**src/rtl/pe_pkg.sv**
```systemverilog
// Shared constants and number-format helpers for the radix-4 butterfly PE.
// Helpers work on a 64-bit scratch width; callers size-cast the results.
package pe_pkg;

    localparam int PE_LATENCY = 6;
    localparam int XW         = 64;

    typedef logic signed [XW-1:0] xword_t;

    typedef struct packed {
        logic          ovf;
        logic [XW-1:0] sm;
    } rs_t;

    // Sign-magnitude (w bits) to two's complement; negative zero maps to 0.
    function automatic xword_t sm2tc(input logic [XW-1:0] v, input int w);
        logic [XW-1:0] mag;
        logic          sgn;
        mag = v & ((XW'(1) << (w - 1)) - XW'(1));
        sgn = ((v >> (w - 1)) & XW'(1)) != XW'(0);
        return sgn ? -$signed(mag) : $signed(mag);
    endfunction

    function automatic logic [XW-1:0] tc2sm(input xword_t x, input int w);
        logic [XW-1:0] mag;
        mag = (x < 0) ? -x : x;
        if (mag == XW'(0)) return XW'(0);
        return (x < 0) ? (mag | (XW'(1) << (w - 1))) : mag;
    endfunction

    // Divide by 2^sh rounding half away from zero, then saturate to w-bit sign-magnitude.
    function automatic rs_t round_sat(input xword_t x, input int sh, input int w);
        rs_t           r;
        logic [XW-1:0] mag;
        logic [XW-1:0] lim;
        logic          neg;
        neg = x < 0;
        mag = neg ? -x : x;
        if (sh > 0) mag = (mag + (XW'(1) << (sh - 1))) >> sh;
        lim   = (XW'(1) << (w - 1)) - XW'(1);
        r.ovf = mag > lim;
        if (r.ovf) mag = lim;
        r.sm = tc2sm(neg ? -$signed(mag) : $signed(mag), w);
        return r;
    endfunction

endpackage

```
**src/rtl/pe_cmul.sv**
```systemverilog
// Pipelined twiddle rotation (3 register stages): products, sums, round/saturate.
// With bypass_n=0 the differences pass through the same rounding path unrotated.
module pe_cmul
    import pe_pkg::*;
#(
    parameter int WIDTH    = 16,
    parameter int TW_WIDTH = 16,
    parameter int SHIFT    = 14
) (
    input  logic                      i_clk,
    input  logic                      i_rst_n,
    input  logic                      i_ce,
    input  logic signed [WIDTH:0]     i_b,
    input  logic signed [WIDTH:0]     i_d,
    input  logic signed [TW_WIDTH-1:0] i_tr,
    input  logic signed [TW_WIDTH-1:0] i_ti,
    input  logic                      i_conj,
    input  logic                      i_bypass_n,
    output logic [WIDTH-1:0]          o_re,
    output logic [WIDTH-1:0]          o_im,
    output logic                      o_ovf
);

    localparam int PW = WIDTH + TW_WIDTH + 1;
    localparam int SW = PW + 1;

    logic signed [TW_WIDTH-1:0] w_ti;
    logic signed [PW-1:0]       w_pbr, w_pbi, w_pdr, w_pdi;
    logic signed [PW-1:0]       r_pbr, r_pbi, r_pdr, r_pdi;
    logic signed [WIDTH:0]      r_b3, r_d3;
    logic signed [SW-1:0]       r_sr, r_si;
    logic [WIDTH-1:0]           r_re, r_im;
    logic                       r_ovf;
    rs_t                        w_rs_r, w_rs_i;

    assign w_ti  = i_conj ? -i_ti : i_ti;
    assign w_pbr = PW'(i_b) * PW'(i_tr);
    assign w_pbi = PW'(i_b) * PW'(w_ti);
    assign w_pdr = PW'(i_d) * PW'(i_tr);
    assign w_pdi = PW'(i_d) * PW'(w_ti);

    assign w_rs_r = round_sat(XW'(r_sr), SHIFT, WIDTH);
    assign w_rs_i = round_sat(XW'(r_si), SHIFT, WIDTH);

    always_ff @(posedge i_clk or negedge i_rst_n) begin
        if (!i_rst_n) begin
            r_pbr <= '0;
            r_pbi <= '0;
            r_pdr <= '0;
            r_pdi <= '0;
            r_b3  <= '0;
            r_d3  <= '0;
            r_sr  <= '0;
            r_si  <= '0;
            r_re  <= '0;
            r_im  <= '0;
            r_ovf <= 1'b0;
        end else if (i_ce) begin
            r_pbr <= w_pbr;
            r_pbi <= w_pbi;
            r_pdr <= w_pdr;
            r_pdi <= w_pdi;
            r_b3  <= i_b;
            r_d3  <= i_d;
            // Unrotated path is pre-scaled so the shared rounder divides it back exactly.
            r_sr  <= i_bypass_n ? (SW'(r_pbr) - SW'(r_pdi)) : (SW'(r_b3) <<< SHIFT);
            r_si  <= i_bypass_n ? (SW'(r_pbi) + SW'(r_pdr)) : (SW'(r_d3) <<< SHIFT);
            r_re  <= WIDTH'(w_rs_r.sm);
            r_im  <= WIDTH'(w_rs_i.sm);
            r_ovf <= w_rs_r.ovf | w_rs_i.ovf;
        end
    end

    assign o_re  = r_re;
    assign o_im  = r_im;
    assign o_ovf = r_ovf;

endmodule

```
**src/rtl/pe_pipe.sv**
```systemverilog
// Radix-2x2 butterfly PE with optional twiddle rotation of the difference terms.
// Six ce-gated stages: convert, butterfly, 3x pe_cmul (a/c delay-matched), output hold.
module pe_pipe
    import pe_pkg::*;
#(
    parameter int WIDTH    = 16,
    parameter int TW_WIDTH = 16,
    parameter int SHIFT    = 14
) (
    input  logic                    i_clk,
    input  logic                    i_rst_n,
    input  logic                    i_ce,
    input  logic                    i_in_valid,
    input  logic [WIDTH-1:0]        i_in0,
    input  logic [WIDTH-1:0]        i_in1,
    input  logic [WIDTH-1:0]        i_in2,
    input  logic [WIDTH-1:0]        i_in3,
    input  logic [2*TW_WIDTH-1:0]   i_tf,
    input  logic                    i_bypass_n,
    input  logic                    i_conj,
    input  logic                    i_scale,
    output logic                    o_out_valid,
    output logic [WIDTH-1:0]        o_out0,
    output logic [WIDTH-1:0]        o_out1,
    output logic [WIDTH-1:0]        o_out2,
    output logic [WIDTH-1:0]        o_out3,
    output logic                    o_ovf
);

    logic [PE_LATENCY-1:1]      r_vld;
    logic [3:1]                 r_byp;
    logic [2:1]                 r_cnj;
    logic                       r_scl1;
    logic signed [WIDTH-1:0]    r_x0, r_x1, r_x2, r_x3;
    logic signed [TW_WIDTH-1:0] r_tr1, r_ti1, r_tr2, r_ti2;
    logic signed [WIDTH:0]      w_a, w_b, w_c, w_d;
    logic signed [WIDTH:0]      r_a2, r_b2, r_c2, r_d2, r_a3, r_c3, r_a4, r_c4;
    logic [WIDTH-1:0]           r_a5, r_c5;
    logic                       r_acovf5;
    rs_t                        w_rs_a, w_rs_c;
    logic [WIDTH-1:0]           w_re, w_im;
    logic                       w_cmul_ovf;
    logic                       r_out_valid, r_ovf;
    logic [WIDTH-1:0]           r_out0, r_out1, r_out2, r_out3;

    assign w_a = (WIDTH+1)'(r_x0) + (WIDTH+1)'(r_x1);
    assign w_b = (WIDTH+1)'(r_x0) - (WIDTH+1)'(r_x1);
    assign w_c = (WIDTH+1)'(r_x2) + (WIDTH+1)'(r_x3);
    assign w_d = (WIDTH+1)'(r_x2) - (WIDTH+1)'(r_x3);

    assign w_rs_a = round_sat(XW'(r_a4), 0, WIDTH);
    assign w_rs_c = round_sat(XW'(r_c4), 0, WIDTH);

    always_ff @(posedge i_clk or negedge i_rst_n) begin
        if (!i_rst_n) begin
            r_vld    <= '0;
            r_byp    <= '0;
            r_cnj    <= '0;
            r_scl1   <= 1'b0;
            r_x0     <= '0;
            r_x1     <= '0;
            r_x2     <= '0;
            r_x3     <= '0;
            r_tr1    <= '0;
            r_ti1    <= '0;
            r_tr2    <= '0;
            r_ti2    <= '0;
            r_a2     <= '0;
            r_b2     <= '0;
            r_c2     <= '0;
            r_d2     <= '0;
            r_a3     <= '0;
            r_c3     <= '0;
            r_a4     <= '0;
            r_c4     <= '0;
            r_a5     <= '0;
            r_c5     <= '0;
            r_acovf5 <= 1'b0;
        end else if (i_ce) begin
            r_vld    <= {r_vld[PE_LATENCY-2:1], i_in_valid};
            r_byp    <= {r_byp[2:1], i_bypass_n};
            r_cnj    <= {r_cnj[1], i_conj};
            r_scl1   <= i_scale;
            r_x0     <= WIDTH'(sm2tc(XW'(i_in0), WIDTH));
            r_x1     <= WIDTH'(sm2tc(XW'(i_in1), WIDTH));
            r_x2     <= WIDTH'(sm2tc(XW'(i_in2), WIDTH));
            r_x3     <= WIDTH'(sm2tc(XW'(i_in3), WIDTH));
            r_tr1    <= TW_WIDTH'(sm2tc(XW'(i_tf[2*TW_WIDTH-1:TW_WIDTH]), TW_WIDTH));
            r_ti1    <= TW_WIDTH'(sm2tc(XW'(i_tf[TW_WIDTH-1:0]), TW_WIDTH));
            r_tr2    <= r_tr1;
            r_ti2    <= r_ti1;
            r_a2     <= r_scl1 ? (w_a >>> 1) : w_a;
            r_b2     <= r_scl1 ? (w_b >>> 1) : w_b;
            r_c2     <= r_scl1 ? (w_c >>> 1) : w_c;
            r_d2     <= r_scl1 ? (w_d >>> 1) : w_d;
            r_a3     <= r_a2;
            r_c3     <= r_c2;
            r_a4     <= r_a3;
            r_c4     <= r_c3;
            r_a5     <= WIDTH'(w_rs_a.sm);
            r_c5     <= WIDTH'(w_rs_c.sm);
            r_acovf5 <= w_rs_a.ovf | w_rs_c.ovf;
        end
    end

    pe_cmul #(
        .WIDTH    (WIDTH),
        .TW_WIDTH (TW_WIDTH),
        .SHIFT    (SHIFT)
    ) u_cmul (
        .i_clk      (i_clk),
        .i_rst_n    (i_rst_n),
        .i_ce       (i_ce),
        .i_b        (r_b2),
        .i_d        (r_d2),
        .i_tr       (r_tr2),
        .i_ti       (r_ti2),
        .i_conj     (r_cnj[2]),
        .i_bypass_n (r_byp[3]),
        .o_re       (w_re),
        .o_im       (w_im),
        .o_ovf      (w_cmul_ovf)
    );

    // Output word only changes when a valid sample lands; otherwise it holds.
    always_ff @(posedge i_clk or negedge i_rst_n) begin
        if (!i_rst_n) begin
            r_out_valid <= 1'b0;
            r_out0      <= '0;
            r_out1      <= '0;
            r_out2      <= '0;
            r_out3      <= '0;
            r_ovf       <= 1'b0;
        end else if (i_ce) begin
            r_out_valid <= r_vld[PE_LATENCY-1];
            if (r_vld[PE_LATENCY-1]) begin
                r_out0 <= r_a5;
                r_out1 <= r_c5;
                r_out2 <= w_re;
                r_out3 <= w_im;
                r_ovf  <= r_acovf5 | w_cmul_ovf;
            end
        end
    end

    assign o_out_valid = r_out_valid;
    assign o_out0      = r_out0;
    assign o_out1      = r_out1;
    assign o_out2      = r_out2;
    assign o_out3      = r_out3;
    assign o_ovf       = r_ovf;

endmodule

```
**config.mk**
```make
export PLATFORM = asap7
export DESIGN_NAME = pe_pipe
export DESIGN_NICKNAME = d
export VERILOG_FILES = /design/src/rtl/pe_pkg.sv /design/src/rtl/pe_cmul.sv /design/src/rtl/pe_pipe.sv
export SDC_FILE = /design/constraint.sdc
export NUM_CORES = 2
export LEC_CHECK = 0
export BUFFER_PORTS_ARGS = -buffer_cell BUFx3_ASAP7_75t_R
export CORE_MARGIN = 1.2
export CORE_UTILIZATION = 65
export CORNER = TC
export DETAILED_ROUTE_END_ITERATION = 8
export PLACE_DENSITY = 0.87
export SYNTH_ARGS = -nofsm -noshare
export SYNTH_HDL_FRONTEND = slang
export SYNTH_SLANG_ARGS = --single-unit
```
**constraint.sdc**
```tcl
# times in ps, capacitances in fF
create_clock -name i_clk -period 1370 [get_ports i_clk]
set_input_delay 342.5 -clock i_clk [delete_from_list [all_inputs] [get_ports i_clk]]
set_output_delay 342.5 -clock i_clk [all_outputs]
set_load 1 [all_outputs]
```
# ---- Word-level counts from Yosys, hierarchy flattened
# Index checks and enable logic that the tools add are counted.
dict set report totals {
  register_bits 641
  inputBits 103
  out_inout_bits 66
  elab_cells 136
}
dict set report classes {
  n_addsub 27
  n_mul 4
  order_cmp 12
  mux 45
  bitwise_logic 3
  n_reduce_logical 5
}
# op n
set op_table {}
lappend op_table {{$mux W64} 14}
lappend op_table {{$neg A64 Y64} 7}
lappend op_table {{$mux W16} 23}
lappend op_table {{$logic_not A64 Y1} 4}
lappend op_table {{$lt A64 B1 Y1 const B} 4}
lappend op_table {{$mul A17 B16 Y33} 4}
lappend op_table {{$add A64 B14 Y64 const B} 2}
lappend op_table {{$gt A64 B15 Y1 const B} 2}
lappend op_table {{$neg A17 Y64} 2}
lappend op_table {{$neg A34 Y64} 2}
lappend op_table {{$gt A50 B15 Y1 const B} 2}
lappend op_table {{$mux W50} 2}
lappend op_table {{$neg A15 Y16} 6}
lappend op_table {{$lt A34 B1 Y1 const B} 2}
lappend op_table {{$mux W34} 2}
lappend op_table {{$neg A50 Y64} 1}
lappend op_table {{$add A16 B16 Y17} 2}
lappend op_table {{$add A33 B33 Y34} 1}
lappend op_table {{$lt A17 B1 Y1 const B} 2}
lappend op_table {{$sub A16 B16 Y17} 2}
lappend op_table {{$sub A33 B33 Y34} 1}
lappend op_table {{$neg A16 Y16} 1}
lappend op_table {{$mux W1} 4}
lappend op_table {{$or A1 B1 Y1} 3}
lappend op_table {{$reduce_and A2 Y1} 1}

# ---- Longest topological paths before layout
dict set report logic_depth {
  ltp_word 12
  mapped_depth 37
  mapped_depth_nobuf 32
}

# ---- By module
# From an unflattened synthesis, not the netlist that was laid out.
dict set report unflattened {
  cells_unflattened 9404
  area_unflattened_um2 1147.956
}
# module n_inst cells_each area_each_um2 seq_area_each_um2
set by_module_without_submodules {}
lappend by_module_without_submodules {pe_cmul 1 7201 830.171 101.214}
lappend by_module_without_submodules {pe_pipe 1 2203 317.786 141.776}

# ---- Least setup slack after synthesis
# No wires, ideal clock.
dict set report synth_timing {
  kind {register to register}
  start {register r_b2[1]}
  end {register u_cmul.r_pbr[32]}
  setup_ps 8.4
  arrival_ps 1139.0
  required_ps 1361.6
  setup_slack_ps 222.7
  stages_incl_launch_ff 33
  n_path_buf 5
  synth_period_minus_slack_ps 1147.3
  cell_sequence {DFFASRHQNx1 BUFx2 BUFx2 BUFx2 BUFx2 BUFx2 NOR2x1 FAx1 INVx1 FAx1 NOR3x1 FAx1 XOR2x2 FAx1 INVx1 FAx1 MAJx2 MAJx2 OAI21x1 AO31x2 AO31x2 AO21x1 AO21x1 NAND2x1 AO32x1 MAJx2 MAJx2 MAJx2 NAND3x1 AO32x1 OA22x2 XNOR2x2 OA21x2}
}
dict set report synth_via {
  elab_chain_len 1
}
# item line
set synth_rtl {}
lappend synth_rtl {{start: declaration} pe_pipe.sv:37} ;# logic signed [WIDTH:0] r_a2, r_b2, r_c2, r_d2, r_a3, r_c3, r_a4, r_c4;
lappend synth_rtl {{start signal: assignment} pe_pipe.sv:93} ;# r_b2 <= r_scl1 ? (w_b >>> 1) : w_b;
lappend synth_rtl {{$mul A17 B16 Y33} pe_cmul.sv:37} ;# assign w_pbr = PW'(i_b) * PW'(i_tr);
lappend synth_rtl {{end signal: assignment} pe_cmul.sv:59} ;# r_pbr <= w_pbr;
lappend synth_rtl {{end: declaration} pe_cmul.sv:29} ;# logic signed [PW-1:0] r_pbr, r_pbi, r_pdr, r_pdi;
# No other way between the ends.
# A chain may end at the register's enable or synchronous reset.

# ---- Worst setup path after layout
dict set report layout_timing {
  start {register r_ti2[2]}
  end {register u_cmul.r_pbi[25]}
}
dict set report layout_via {
  elab_chain_len 3
}
# item line
set layout_rtl {}
lappend layout_rtl {{start: declaration} pe_pipe.sv:35} ;# logic signed [TW_WIDTH-1:0] r_tr1, r_ti1, r_tr2, r_ti2;
lappend layout_rtl {{start signal: assignment} pe_pipe.sv:91} ;# r_ti2 <= r_ti1;
lappend layout_rtl {{$neg A16 Y16} pe_cmul.sv:36} ;# assign w_ti = i_conj ? -i_ti : i_ti;
lappend layout_rtl {{$mux W16 *} pe_cmul.sv:36}
lappend layout_rtl {{$mul A17 B16 Y33 *} pe_cmul.sv:38} ;# assign w_pbi = PW'(i_b) * PW'(w_ti);
lappend layout_rtl {{end signal: assignment} pe_cmul.sv:60} ;# r_pbi <= w_pbi;
lappend layout_rtl {{end: declaration} pe_cmul.sv:29}
# Mark *: on every way between the ends. The rest lies on a longest branch, timed or not.

==> metrics.yaml <==
wirelength_m2_um: 6660
fin_worst_skew_ps: 13.2
synth-adder-area-share_pct: 21.2
maxSlewHeadroom_pct: -3.56
required_ps: 1455
fin_crit_sh_pct: 87.7
grt_usage_pct: 15.1
post_synth_num_cell_types: 49
dr_wl_m3_um: 12400
period_needed_ps: 1202
via_per_inst: 7.58
start_kind: "register"
dieArea_sq_um: 1950
finish.net_count: 10800
final_area_sq_um: 1180
place.gp.congestion: 0.656
dr_wl_m4_um: 4500
area_growth_pct: 3.94
cp_max_fo: 22
rows: 154
numCtsBuffers: 37
synth_compound_area_share_pct: 13.5
worstMarginPinSlew_ps: 331
synth_xor_area_share_pct: 12.6
post-dp-hpwl_um: 19700
cts-root-buf: "BUFx8"
drt_first_pass_iters: 8
crit_path_end_kind: "register"
drt_iter0_markers: 2035
grt_pass1_wl_um: 38400
worstSetupPathType: "reg -> reg"
routed_wl_um: 24400
cts_htree_levels: 2
failed_checks: "max-slew violations"
synth.avg_cell_area_sq_um: 0.123
overflow: 0
start_util_pct: 65.4
post-cts-setup-buffers: 0
synth_top_area_share_pct: 21.4
ys.flop_type: "DFFASRHQNx1"
place_area_sq_um: 1160
cts.path.max_buffers: 3
cts_tree: "built"
ctsResizeCount: 0
synth_area_sq_um: 1140
port_buffers: 168
hold_class: "reg -> reg"
post_drt_wl_per_cell_um: 2.41
cts.clk_slew.worst_paths_ps: 19
synth_area_leaders: "DFFASRHQNx1 21%, FAx1 18%, NOR2x1 8.0%, XNOR2x2 7.9%, INVx1 7.4%"
final_cell_mix: "1,922 x INVx1, 1,043 x NOR2x1, 993 x FAx1, 641 x DFFASRHQNx1, 641 x TIEHIx1"
yosysTopAreaCell: "DFFASRHQNx1"
io_pins: 169
drtAntennaViolNets: 0
mostFrequentLayoutCell: "INVx1"
postSynth.asyncResetShare_pct: 100
grt_setup_unrepaired: "no"
die_w_um: 44.2
antenna_cells: 0
ys_ff_latch: 641
fmax_ghz: 0.832
clkSinkCount: 641
utilization_pct: 68.0
synth_warnings: 1
drv_slew: 15
tns_ps: 0
die_y_um: 44.2
seq_area_frac_synth_pct: 21.4
setup_violations: 0
clk_latency_ps: 108
synth_cells: 9257
holdBufCountCts: 0
grt_start_max_net_pins: 152
arrival_ps: 1287
drc: 0
fp.coreArea_sq_um: 1740
max-cap-violations: 0
yosys.area_share.simple_pct: 20.5
layout-drive-gt1-share_pct: 29.2
num_vias: 76700
status: "complete, but fails checks"
grt_pass1_vias: 72900
synth_comb_area_leader: "adder cells"
holdWs_ps: 56.2
hold_viol: 0
## per-stage QoR
stage	setup slack, ps	instances
2_1_floorplan	223	9897
3_3_place_gp	220	10000
3_5_place_dp	199	10000
4_1_cts	192	10100
5_1_grt	139	10100
6_report	168	10100
## cell type report
cell class / instances / area, sq um
clock buffers: 43 / 12.2
clock inverters: 25 / 4.71
fillers: 8013 / 556
inverters: 1924 / 84.2
multi-input cells: 6180 / 770
flip-flops and latches: 641 / 243
well taps: 386 / 11.3
tie cells: 641 / 28.0
repair buffers: 277 / 26.6
## cells in the mapped netlist (222+ instances only)
master,n
INVx1,1923
NOR2x1,1043
FAx1,993
DFFASRHQNx1,641
OA21x2,570
XNOR2x2,558
BUFx2,497
NAND2x1,472
XOR2x2,323
AND2x2,310
MAJx2,289
OR2x2,247
AO21x1,234
OR3x1,222
## routing by layer
layer	track usage [%]	share of wire [%]
M6	0.173	0.26
M4	6.63	18
M5	2.71	3.1
M2	32.8	27
M7	0.0395	0.029
M3	31.6	51
## worst max-delay path, cell delays in order, from the launching register on
cell	delay (ps)
DFFASRHQNx1	106
AND5x2	57
OR3x1	92
NAND2x1	49
BUFx3	58
NOR2x1	30
FAx1	46
INVx1	21
FAx1	56
INVx1	18
FAx1	42
INVx1	18
FAx1	45
INVx1	23
FAx1	55
INVx1	24
FAx1	116
XOR2x2	64
AND3x1	30
AO33x2	37
AOI221x1	29
OR4x1	44
OA211x2	42
OA31x2	28
XNOR2x1	13
OA21x2	23
## sequential cells by signal, summed over array words and instances (netlist names), 17 cells and up
name          cells
u_cmul.r_d3      17
u_cmul.r_pdr     33
r_b2             17
r_a3             17
r_c3             17
u_cmul.r_pdi     33
r_a4             17
u_cmul.r_sr      34
r_d2             17
u_cmul.r_pbi     33
r_c2             17
u_cmul.r_si      34
r_c4             17
u_cmul.r_b3      17
r_a2             17
u_cmul.r_pbr     33
## cells by family after synthesis
group           count (synthesis)
other cells                     1
flops                         641
fa+ha+maj                    1282
compound gates               1383
simple gates                 2621
buf+inv                      2435
xor+xnor                      894
## path summary, 6_finish.rpt
path	from	to	slack, ps	cells after the start
hold reg to reg	u_cmul.r_b3[12]	u_cmul.r_b3[12]	56	1
min in group asynchronous	i_rst_n	r_vld[3]	232	1
hold / removal	u_cmul.r_b3[12]	u_cmul.r_b3[12]	56	1
setup / recovery	r_ti2[2]	u_cmul.r_pbi[25]	168	25
max in group asynchronous	i_rst_n	u_cmul.r_si[15]	843	4
setup reg to reg	r_ti2[2]	u_cmul.r_pbi[25]	168	25
Power is not shown: default switching activity piles up to over one toggle a cycle in this logic, so the estimate is an artifact.
